[src/rtl/clk_div_ctrl.sv]
// Run-time divided-clock controller: start/stop sequencing plus glitch-free
// divide-ratio updates that only take effect on a falling half-period boundary.
module clk_div_ctrl #(
  parameter int CNT_W       = 8,
  parameter int DEFAULT_DIV = 4
) (
  input  logic             clkIn,
  input  logic             rstIn,
  input  logic             startIn,
  input  logic             stopIn,
  input  logic             divValidIn,
  input  logic [CNT_W-1:0] divIn,
  output logic             divReadyOut,
  output logic             clkOut,
  output logic             clkEnOut,
  output logic             busyOut,
  output logic [CNT_W-1:0] divActiveOut,
  output logic             errOut
);

  // state    | meaning
  // IDLE     | clkOut held low, counter cleared, waiting for start
  // RUN      | counting half-periods and toggling clkOut
  // STOPPING | finishing the current high phase, then back to IDLE
  typedef enum logic [1:0] {IDLE, RUN, STOPPING} stateT;

  localparam logic [CNT_W-1:0] ONE = CNT_W'(1);

  stateT            state;
  logic [CNT_W-1:0] cnt;
  logic             pendValid;
  logic [CNT_W-1:0] pendVal;

  logic lastCnt;
  logic fallToggle;
  logic goIdle;
  logic applySlot;
  logic accept;
  logic acceptOk;

  always_comb begin
    lastCnt    = (cnt == divActiveOut - ONE);
    fallToggle = (state != IDLE) && clkOut && lastCnt;
    goIdle     = ((state == RUN) && stopIn && (!clkOut || fallToggle)) ||
                 ((state == STOPPING) && fallToggle);
    applySlot  = fallToggle || goIdle;
    accept     = divValidIn && !pendValid;
    acceptOk   = accept && (divIn != '0);
  end

  assign divReadyOut = !pendValid;
  assign busyOut     = (state != IDLE);

  always_ff @(posedge clkIn) begin
    if (rstIn) begin
      state        <= IDLE;
      cnt          <= '0;
      clkOut       <= 1'b0;
      clkEnOut     <= 1'b0;
      divActiveOut <= CNT_W'(DEFAULT_DIV);
      pendValid    <= 1'b0;
      pendVal      <= '0;
      errOut       <= 1'b0;
    end else begin
      clkEnOut <= 1'b0;

      // Slot apply and a new acceptance are mutually exclusive: accept needs an empty slot.
      if (applySlot && pendValid) begin
        divActiveOut <= pendVal;
        pendValid    <= 1'b0;
      end
      if (accept && (divIn == '0))
        errOut <= 1'b1;
      if (acceptOk) begin
        if ((state == IDLE) || goIdle) begin
          divActiveOut <= divIn;
        end else begin
          pendValid <= 1'b1;
          pendVal   <= divIn;
        end
      end

      case (state)
        IDLE: begin
          cnt    <= '0;
          clkOut <= 1'b0;
          if (startIn && !stopIn)
            state <= RUN;
        end
        RUN: begin
          if (stopIn && !clkOut) begin
            // Truncating a low phase produces no edge, so stopping here is safe.
            state <= IDLE;
            cnt   <= '0;
          end else if (lastCnt) begin
            cnt    <= '0;
            clkOut <= !clkOut;
            if (!clkOut)
              clkEnOut <= 1'b1;
            else if (stopIn)
              state <= IDLE;
          end else begin
            cnt <= cnt + ONE;
            if (stopIn)
              state <= STOPPING;
          end
        end
        STOPPING: begin
          if (lastCnt) begin
            cnt    <= '0;
            clkOut <= 1'b0;
            state  <= IDLE;
          end else begin
            cnt <= cnt + ONE;
          end
        end
        default: begin
          state  <= IDLE;
          cnt    <= '0;
          clkOut <= 1'b0;
        end
      endcase
    end
  end

endmodule
[config.mk]
export PLATFORM = asap7
export DESIGN_NAME = clk_div_ctrl
export DESIGN_NICKNAME = d
export VERILOG_FILES = /design/src/rtl/clk_div_ctrl.sv
export SDC_FILE = /design/constraint.sdc
export NUM_CORES = 1
export LEC_CHECK = 0
export BUFFER_PORTS_ARGS = -buffer_cell BUFx2_ASAP7_75t_R
export CORE_MARGIN = 1.2
export CORE_UTILIZATION = 35
export CORNER = WC
export DETAILED_ROUTE_END_ITERATION = 10
export SLEW_MARGIN = 20
export SYNTH_ARGS = -nofsm -noshare
export SYNTH_HDL_FRONTEND = slang
export SYNTH_SLANG_ARGS = --single-unit
[constraint.sdc]
# times in ps, capacitances in fF
create_clock -name clkIn -period 1420 [get_ports clkIn]
set_input_delay 213 -clock clkIn [delete_from_list [all_inputs] [get_ports clkIn]]
set_output_delay 213 -clock clkIn [all_outputs]
set_load 2 [all_outputs]
==> results.yml, run 1 <==
status:
  outcome: "finished, final reports clean"
layout:
  nets: 246
  antenna_cells_inserted: 0
  final_core_utilization_pct: 38.9
  final_common_cell: "BUFx2_ASAP7_75t_R"
  finish.cell_count_without_fillers: 298
  fraction_of_layout_cells_with_a_size_suffix_above_1_pct: 39.3
  filler_cell_count: 399
  most-common-layout-cells: "BUFx2_ASAP7_75t_R, DFFHQNx1_ASAP7_75t_R, INVx1_ASAP7_75t_R"
  area_growth_pct: 5.90
global_route:
  globalRoutem2Util_pct: 10.3
  gr-usage-m3_pct: 8.88
  wire_length_of_the_first_global_routing_pass_um: 811
  grtUsageTotal_pct: 4.67
  grt_pass1_vias: 1784
  grt_start_max_net_pins: 20
  m4_usage_pct: 1.76
  global_route.peak_usage_layer: "M2"
  grt_overflow: 0
logic_synthesis:
  synth_top_cells_by_area: "DFFHQNx1_ASAP7_75t_R, NAND2x1_ASAP7_75t_R, BUFx6f_ASAP7_75t_R"
  mappedNetlistNets: 241
  synth_top_area_cell: "DFFHQNx1_ASAP7_75t_R"
  post_synth_instance_area_sq_um: 28.4
  synth_top_area_share_pct: 30.8
  synth.lib_cells_used.distinct: 33
  synth.yosys.warnings: 1
  seq_area_frac_synth_pct: 30.8
  syn_area_per_cell_sq_um: 0.125
  synthesized_instance_count: 228
  postSynthRegisterBits: 30
clock_tree:
  clk_root_buffer_cell: "BUFx2_ASAP7_75t_R"
  post-cts-setup-buffer-count: 0
  clock_insertion_delay_at_the_later_pin_of_the_skew_report_ps: 76
  numCtsBuffers: 5
  cts-resized-gates: 0
  cts.path.max_buffers: 2
  cts_max_level: 2
  tritoncts_num_sinks: 30
  cts_hold_buf: 0
  cts_tree: "built"
  clkSlewWorstSetupHoldPaths_ps: 47
floorplanning:
  die_height_um: 11.4
  floorplan.initialDensity_pct: 36.7
  number_of_top_level_pins: 26
  floorplan.rows: 32
  floorplan.die.width_um: 11.4
  core_area_sq_um: 77.4
  design.die.area_sq_um: 130
placed_design:
  gpl.final_weighted_congestion: 0.511
  portBuffers: 25
  place.detailed.instances: 290
  hpwlAfterDp_um: 372
route:
  detail_route.wirelength_um: 490
  m4_length_um: 25
  remaining_drc_errors: 0
  wl_per_cell_um: 1.64
  dr_wl_m3_um: 235
  drt_pass1_iterations: 3
  antenna_left: 0
  detailed_route_iter0_violations: 31
  detail_route.wirelength.m2_um: 210
  via_density_per_instance: 6.26
  vias: 1865
power:
  ir_drop_uv: 296
  share_seq_of_total_power_pct: 51.1
  p_per_area_mw_per_mm2: 1370
  sum_of_internal_switching_and_leakage_power_w: 0.0000413
  gate_power_share_pct: 16.0
  power_share_of_the_clock_group_pct: 32.9
  cellLeakagePower_nw: 367
  sw_frac_of_total_pct: 26.3
  power_report.internal_total_w: 0.0000301
  power.switching_w: 0.0000109
min_path:
  hold_class: "flip-flop to flip-flop"
  min-delay-start: "errOut"
  worst_hold_path.num_cells: 1
  hold_end: "errOut"
timing:
  timing.max_slew.rel_slack_pct: 32.4
  worst_pin_slew_ps: 216
  rsz0062_at_grt: "no"
  clock_skew_ps: 7.56
  timing.final.max_slew_violations: 0
  finalWorstPathRequiredPeriod_ps: 642
  timing.fmax_mhz: 1560
  fin_setup_tns_ps: 0
  final_hold_violations: 0
  finalSetupViolCount: 0
  final_min_period_over_clock_period_pct: 45.2
  holdWs_ps: 79.2
setup_path:
  worst_path_max_delay_cell: "DFFHQNx1_ASAP7_75t_R"
  reg2reg_setup_slack_ps: 778
  timing.critical_path.from_type: "flip-flop"
  critical-path-max-stage-delay_ps: 128
  path_class: "flip-flop to flip-flop"
  crit_chain: "XNOR2x1 -> OR5x1 -> OA211x2 -> OR5x1 -> AOI211x1 -> OR2x2 -> AO31x2"
  worstPathRequired_ps: 1476
  cp_max_fo: 8
  r2r_end: "divActiveOut[2]"
  critical_path_most_common_cell: "OR5x1_ASAP7_75t_R"
  worstRegToRegCells: 7
  reg_to_reg_critical_path_startpoint: "divActiveOut[3]"
  worst_setup_ep_type: "flip-flop"
  critical_path_arrival_ps: 698
flow_run:
  drv_cap: 0
[sequential cells by signal (all words and copies together) (netlist names)]
| signal | cells |
|---|---|
| clkEnOut | 1 |
| clkOut | 1 |
| cnt | 8 |
| divActiveOut | 8 |
| errOut | 1 |
| pendVal | 8 |
| pendValid | 1 |
| state | 2 |
[cell families after synthesis]
group	after synthesis	synth area share, %
AO/OA/AOI/OAI	40	18.0
buffers and inverters	57	14.4
AND/OR/NAND/NOR	91	31.1
XOR/XNOR	10	5.70
flip-flops	30	30.8
[layer usage]
layer	part of all wire [%]	vias to the layer above
M3	48	63
M7	0	-
M1	-	774
M5	3.9	0
M4	5.1	23
M6	0	0
M2	43	1005
[critical path: cells and delay by family, from the launching register on]
kind	cells	cell delay (ps)
AOI/OAI and AO/OA	3	202
DFF	1	128
xor gates and xnor gates	1	54
and+or+nand+nor	3	236
[cell usage after synthesis]
library cell and instances:
AND2x2_ASAP7_75t_R 16, AND3x1_ASAP7_75t_R 7, AND4x1_ASAP7_75t_R 3, AND5x1_ASAP7_75t_R 3
AND5x2_ASAP7_75t_R 1, AO21x1_ASAP7_75t_R 6, AO31x2_ASAP7_75t_R 2, AO32x1_ASAP7_75t_R 7
AOI211x1_ASAP7_75t_R 2, AOI21x1_ASAP7_75t_R 2, AOI221x1_ASAP7_75t_R 1, AOI22x1_ASAP7_75t_R 6
BUFx2_ASAP7_75t_R 12, BUFx3_ASAP7_75t_R 5, BUFx6f_ASAP7_75t_R 10, DFFHQNx1_ASAP7_75t_R 30
INVx1_ASAP7_75t_R 29, INVx2_ASAP7_75t_R 1, NAND2x1_ASAP7_75t_R 22, NAND3x1_ASAP7_75t_R 3
NOR2x1_ASAP7_75t_R 3, NOR3x1_ASAP7_75t_R 1, OA211x2_ASAP7_75t_R 12, OAI21x1_ASAP7_75t_R 2
OR2x2_ASAP7_75t_R 15, OR3x1_ASAP7_75t_R 7, OR4x1_ASAP7_75t_R 4, OR4x2_ASAP7_75t_R 1
OR5x1_ASAP7_75t_R 3, OR5x2_ASAP7_75t_R 2, XNOR2x1_ASAP7_75t_R 1, XNOR2x2_ASAP7_75t_R 3
XOR2x2_ASAP7_75t_R 6
[power groups by stage]
stage | Sequential (W) | Combinational, W | Clock, W
6_report | 0.0000211 | 0.00000660 | 0.0000136
5_1_grt | 0.0000212 | 0.00000698 | 0.0000144
4_1_cts | 0.0000211 | 0.00000663 | 0.0000138
3_5_place_dp | 0.0000220 | 0.00000660 | 0
3_3_place_gp | 0.0000220 | 0.00000659 | 0
2_1_floorplan | 0.0000215 | 0.00000640 | 0
[through the flow]
| stage | area, sq um | setup WS, ps |
|---|---|---|
| 2_1_floorplan | 28.4 | 815 |
| 3_3_place_gp | 29.3 | 769 |
| 3_5_place_dp | 29.3 | 773 |
| 4_1_cts | 30.1 | 776 |
| 5_1_grt | 30.1 | 760 |
| 6_report | 30.1 | 778 |
[cell type report]
| type | instances | area, sq um | share of cell area, % |
|---|---|---|---|
| Multi-Input combinational cell | 141 | 15.6 | 51.7 |
| Sequential cell | 30 | 8.75 | 29.1 |
| Tap cell | 64 | 1.87 | 6.20 |
| Timing Repair Buffer | 25 | 1.82 | 6.06 |
| Inverter | 30 | 1.33 | 4.41 |
| Clock buffer | 8 | 0.758 | 2.52 |
[how the worst max path moves through the flow]
| stage | startpoint | endpoint | slack, ps |
|---|---|---|---|
| 2_1_floorplan | divIn[6] | pendVal[7] | 815 |
| 3_3_place_gp | divIn[6] | pendVal[5] | 769 |
| 3_5_place_dp | divIn[6] | pendVal[0] | 773 |
| 4_1_cts | divActiveOut[3] | divActiveOut[2] | 776 |
| 5_1_grt | divActiveOut[3] | divActiveOut[2] | 760 |
| 6_report | divActiveOut[3] | divActiveOut[2] | 778 |
(Power assumes the default switching activity.)
==> run 2: changes to the inputs <==
- clock period: 1420 -> 590 ps (I/O delays scaled with it)
==> run 2 against run 1 <==
  * Clock skew up 1.2 ps
  * Worst setup slack worse by 760 ps
  * Global-route usage about the same
  * Critical endpoint is now pendVal[0]
  * Power up 130%
  * Largest cell class unchanged
  * Flip-flop and latch count unchanged
==> results.yml, run 2 (synthesis results as in run 1) <==
floorplanning:
  number_of_top_level_pins: 26
  floorplan.initialDensity_pct: 36.7
  core_area_sq_um: 77.4
  floorplan.rows: 32
  die_height_um: 11.4
  floorplan.die.width_um: 11.4
  design.die.area_sq_um: 130
setup_path:
  r2r_end: "pendVal[0]"
  timing.critical_path.to: "pendVal[0]"
  cp_max_fo: 10
  worstPathRequired_ps: 667
  timing.critical_path.from_type: "flip-flop"
  critical_path_arrival_ps: 651
  cp-startpoint: "divActiveOut[3]"
  reg2reg_setup_slack_ps: 16
  worstRegToRegCells: 7
  path_class: "flip-flop to flip-flop"
  worst_setup_ep_type: "flip-flop"
  reg_to_reg_critical_path_startpoint: "divActiveOut[3]"
placed_design:
  gpl.final_weighted_congestion: 0.518
  hpwlAfterDp_um: 385
  portBuffers: 25
  place.detailed.instances: 297
  dp_worst_setup_slack_ps: 16.8
layout:
  fraction_of_layout_cells_with_a_size_suffix_above_1_pct: 42.1
  final_common_cell: "BUFx2_ASAP7_75t_R"
  nets: 254
  most-common-layout-cells: "BUFx2_ASAP7_75t_R, INVx1_ASAP7_75t_R, DFFHQNx1_ASAP7_75t_R"
  finish.cell_count_without_fillers: 306
  layout_top_registers: "cnt: 8 flops, divActiveOut: 8 flops, pendVal: 8 flops"
  area_growth_pct: 7.90
  filler_cell_count: 397
  antenna_cells_inserted: 0
route:
  detail_route.wirelength_um: 493
  vias: 1857
  detailed_route_iter0_violations: 73
  drt_pass1_iterations: 3
  antenna_left: 0
  via_density_per_instance: 6.07
  wl_per_cell_um: 1.61
  remaining_drc_errors: 0
clock_tree:
  numCtsBuffers: 5
  clk_root_buffer_cell: "BUFx2_ASAP7_75t_R"
  cts_max_level: 2
  cts.path.max_buffers: 2
  cts_hold_buf: 0
  cts_tree: "built"
  tritoncts_num_sinks: 30
  clock_insertion_delay_at_the_later_pin_of_the_skew_report_ps: 78
  clkSlewWorstSetupHoldPaths_ps: 53
timing:
  timing.fmax_mhz: 1740
  holdWs_ps: 27.9
  fin_setup_tns_ps: 0
  fin_ws_ps: 16.3
  worst_pin_slew_ps: 179
  finalSetupViolCount: 0
  rsz0062_at_grt: "no"
  finalWorstPathRequiredPeriod_ps: 574
  final_min_period_over_clock_period_pct: 97.2
  clock_skew_ps: 8.78
  timing.final.max_slew_violations: 0
  timing.max_slew.rel_slack_pct: 44.0
  final_hold_violations: 0
power:
  cellLeakagePower_nw: 379
  p_per_area_mw_per_mm2: 3090
  ir_drop_uv: 1150
global_route:
  wire_length_of_the_first_global_routing_pass_um: 829
  grt_pass1_vias: 1878
  grt_start_max_net_pins: 20
  grt_overflow: 0
  grtUsageTotal_pct: 4.69
flow_run:
  drv_cap: 0
min_path:
  hold_class: "primary input to flip-flop"
status:
  outcome: "finished, final reports clean"
## run 2: worst max-delay path, cell delays in order, from the launching register on
cell and delay (ps):
DFFHQNx1_ASAP7_75t_R 116, XNOR2x1_ASAP7_75t_R 50, OR5x1_ASAP7_75t_R 74, OA211x2_ASAP7_75t_R 68, OR5x2_ASAP7_75t_R 95, AND4x1_ASAP7_75t_R 66
OR2x2_ASAP7_75t_R 52, OA211x2_ASAP7_75t_R 52
## run 2: metal layers
layer | vias to the layer above | routed length (um) | GRT usage (%)
M6 | 0 | 0 | 0
M5 | 0 | 18 | 1.54
M3 | 59 | 240 | 9.52
M1 | 791 | - | -
M4 | 20 | 24 | 1.61
M2 | 987 | 209 | 10.0
M7 | - | 0 | 0
## run 2: power breakdown
group	switching [W]	internal, W	leakage [nW]	total, W
clock	0.0000177	0.0000103	8.72	0.0000280
combinational	0.00000810	0.00000836	292	0.0000167
sequential	0.00000149	0.0000485	78.5	0.0000501
## run 2: per-stage QoR
step / power (W) / utilization (%) / instance area (sq um)
after floorplan: 0.0000667 / - / 28.4
after CTS: 0.0000952 / 39.4 / 30.5
final: 0.0000948 / 39.6 / 30.7
after global routing: 0.0000977 / 39.6 / 30.7
after detailed placement: 0.0000687 / 38.6 / 29.9
after global placement: 0.0000687 / 38.6 / 29.9
## run 2: area by class of cell
type | count | area, sq um | share of cell area, %
Inverter | 30 | 1.33 | 4.33
Multi-Input combinational cell | 141 | 15.6 | 50.8
Clock inverter | 2 | 0.146 | 0.476
Timing Repair Buffer | 33 | 2.49 | 8.13
Tap cell | 64 | 1.87 | 6.09
Clock buffer | 6 | 0.481 | 1.57
Sequential cell | 30 | 8.76 | 28.6
## run 2: worst min path at each step
stage | start | cells past startpoint | endpoint
after floorplan | errOut | 1 | errOut
after global placement | errOut | 1 | errOut
after detailed placement | errOut | 1 | errOut
after CTS | rstIn | 2 | errOut
after global routing | rstIn | 2 | errOut
final | rstIn | 2 | errOut
## run 2: timing repair
item,CTS,global route
setup buffers,0,1
endpoints found under the hold margin,0,0
endpoints found under the setup margin,0,12
gates resized for setup,0,2
==> run 3: changes to the inputs <==
- BUFFER_PORTS_ARGS: -buffer_cell BUFx2_ASAP7_75t_R -> -buffer_cell BUFx4_ASAP7_75t_R
==> run 3 against run 2 <==
  * Die area is the same
  * Non-clock buffer count unchanged
  * Utilization rose by 1.2 points
  * Flip-flop and latch count unchanged
  * Routed wire length grew 0.41%
  * Register-to-register slack improved by 3 ps
  * Sequential power hardly changed
==> results.yml, run 3 (synthesis results as in run 1) <==
placed_design:
  hpwlAfterDp_um: 383
  gpl.final_weighted_congestion: 0.515
  portBuffers: 25
  place.detailed.instances: 297
route:
  wl_per_cell_um: 1.62
  antenna_left: 0
  via_density_per_instance: 6.15
  detail_route.wirelength_um: 495
  drt_pass1_iterations: 2
  remaining_drc_errors: 0
  detailed_route_iter0_violations: 31
  vias: 1883
setup_path:
  path_class: "flip-flop to flip-flop"
  cp-startpoint: "divActiveOut[3]"
  reg2reg_setup_slack_ps: 19
  timing.critical_path.to: "pendVal[0]"
  timing.critical_path.from_type: "flip-flop"
  worstRegToRegCells: 7
  critical_path_arrival_ps: 627
  cp_max_fo: 7
  reg_to_reg_critical_path_startpoint: "divActiveOut[3]"
  worstPathRequired_ps: 646
  r2r_end: "pendVal[0]"
  worst_setup_ep_type: "flip-flop"
global_route:
  grtUsageTotal_pct: 4.79
  grt_overflow: 0
  grt_start_max_net_pins: 20
  wire_length_of_the_first_global_routing_pass_um: 835
  grt_pass1_vias: 1866
layout:
  nets: 254
  area_growth_pct: 11.3
  final_core_utilization_pct: 40.8
  multi_input_comb_area_sq_um: 15.6
  layout_top_registers: "cnt: 8 flops, divActiveOut: 8 flops, pendVal: 8 flops"
  most-common-layout-cells: "INVx1_ASAP7_75t_R, DFFHQNx1_ASAP7_75t_R, BUFx4_ASAP7_75t_R"
  fraction_of_layout_cells_with_a_size_suffix_above_1_pct: 42.6
  filler_cell_count: 398
  area.sequential_sq_um: 8.76
  finish.cell_count_without_fillers: 306
  antenna_cells_inserted: 0
timing:
  finalWorstPathRequiredPeriod_ps: 571
  timing.final.max_slew_violations: 0
  rsz0062_at_grt: "no"
  timing.fmax_mhz: 1750
  fin_setup_tns_ps: 0
  timing.max_slew.rel_slack_pct: 44.7
  final_hold_violations: 0
  finalSetupViolCount: 0
  clock_skew_ps: 8.30
  final_min_period_over_clock_period_pct: 96.7
  worst_pin_slew_ps: 177
flow_run:
  drv_cap: 0
floorplanning:
  number_of_top_level_pins: 26
  design.die.area_sq_um: 130
  floorplan.die.width_um: 11.4
  floorplan.initialDensity_pct: 36.7
  floorplan.rows: 32
  die_height_um: 11.4
  core_area_sq_um: 77.4
clock_tree:
  cts_hold_buf: 0
  tritoncts_num_sinks: 30
  clkSlewWorstSetupHoldPaths_ps: 51
  cts_tree: "built"
  clk_root_buffer_cell: "BUFx2_ASAP7_75t_R"
  cts_max_level: 2
  cts.path.max_buffers: 2
  clock_insertion_delay_at_the_later_pin_of_the_skew_report_ps: 78
  numCtsBuffers: 5
status:
  outcome: "finished, final reports clean"
power:
  gate_power_share_pct: 17.2
  cellLeakagePower_nw: 413
  power_share_of_the_clock_group_pct: 34.6
  share_seq_of_total_power_pct: 48.2
  power_report.internal_total_w: 0.0000764
  p_per_area_mw_per_mm2: 3290
  power.switching_w: 0.0000272
  sw_frac_of_total_pct: 26.1
  ir_drop_uv: 890
min_path:
  hold_class: "primary input to flip-flop"
run 3: changes by cell type in the layout (fill, tap and decap cells not counted), sizes merged:
cell and delta:
BUF +1, INV -1
run 3: routing by layer:
metal	wire [um]	track usage, %	up-vias
M7	0	0	-
M4	27	1.82	20
M6	0	0	0
M2	210	10.2	1012
M3	238	9.52	61
M1	-	-	790
M5	18	1.70	0
run 3: power groups by stage:
| stage | logic (W) | registers, W | clock network, W |
|---|---|---|---|
| 2_1_floorplan | 0.0000149 | 0.0000517 | 0 |
| 5_1_grt | 0.0000188 | 0.0000502 | 0.0000379 |
| 4_1_cts | 0.0000178 | 0.0000501 | 0.0000363 |
| 6_report | 0.0000179 | 0.0000501 | 0.0000360 |
| 3_5_place_dp | 0.0000177 | 0.0000522 | 0 |
| 3_3_place_gp | 0.0000176 | 0.0000521 | 0 |
run 3: what timing repair did:
item | in CTS | in global routing
endpoints found under the hold margin | 0 | 0
setup endpoints to repair | 0 | 13
setup buffers | 0 | 1
resized for setup | 0 | 3
run 3: through the flow:
step | setup WS (ps) | hold WS (ps) | total power (W) | instance area [sq um]
2_1_floorplan | 22.5 | 76.1 | 0.0000667 | 28.4
3_3_place_gp | 17.2 | 77.8 | 0.0000697 | 30.6
3_5_place_dp | 20.2 | 78.3 | 0.0000699 | 30.6
4_1_cts | 8.72 | 30.1 | 0.000104 | 31.4
5_1_grt | 2.54 | 26.4 | 0.000107 | 31.6
6_report | 19.4 | 31.3 | 0.000104 | 31.6
run 3: critical path: stages (launching register included):
cell and delay, ps:
DFFHQNx1_ASAP7_75t_R 116, XNOR2x1_ASAP7_75t_R 50, OR5x1_ASAP7_75t_R 74, OA211x2_ASAP7_75t_R 68, OR5x2_ASAP7_75t_R 95, AND3x1_ASAP7_75t_R 39, NAND2x1_ASAP7_75t_R 50, OA211x2_ASAP7_75t_R 55
run 3: how the worst min path moves through the flow:
stage	from	end	slack [ps]	cells after the start
after floorplan	errOut	errOut	76	1
after global placement	errOut	errOut	78	1
after detailed placement	errOut	errOut	78	1
after CTS	rstIn	errOut	30	2
after global routing	rstIn	errOut	26	2
final	rstIn	errOut	31	2
run 3: final cells by class:
type / instances / area share (%)
clock buffer: 7 / 2.44
clock inverter: 1 / 0.231
inverter: 30 / 4.20
multi-input combinational: 141 / 49.3
sequential: 30 / 27.7
tap: 64 / 5.90
timing repair buffer: 33 / 10.2
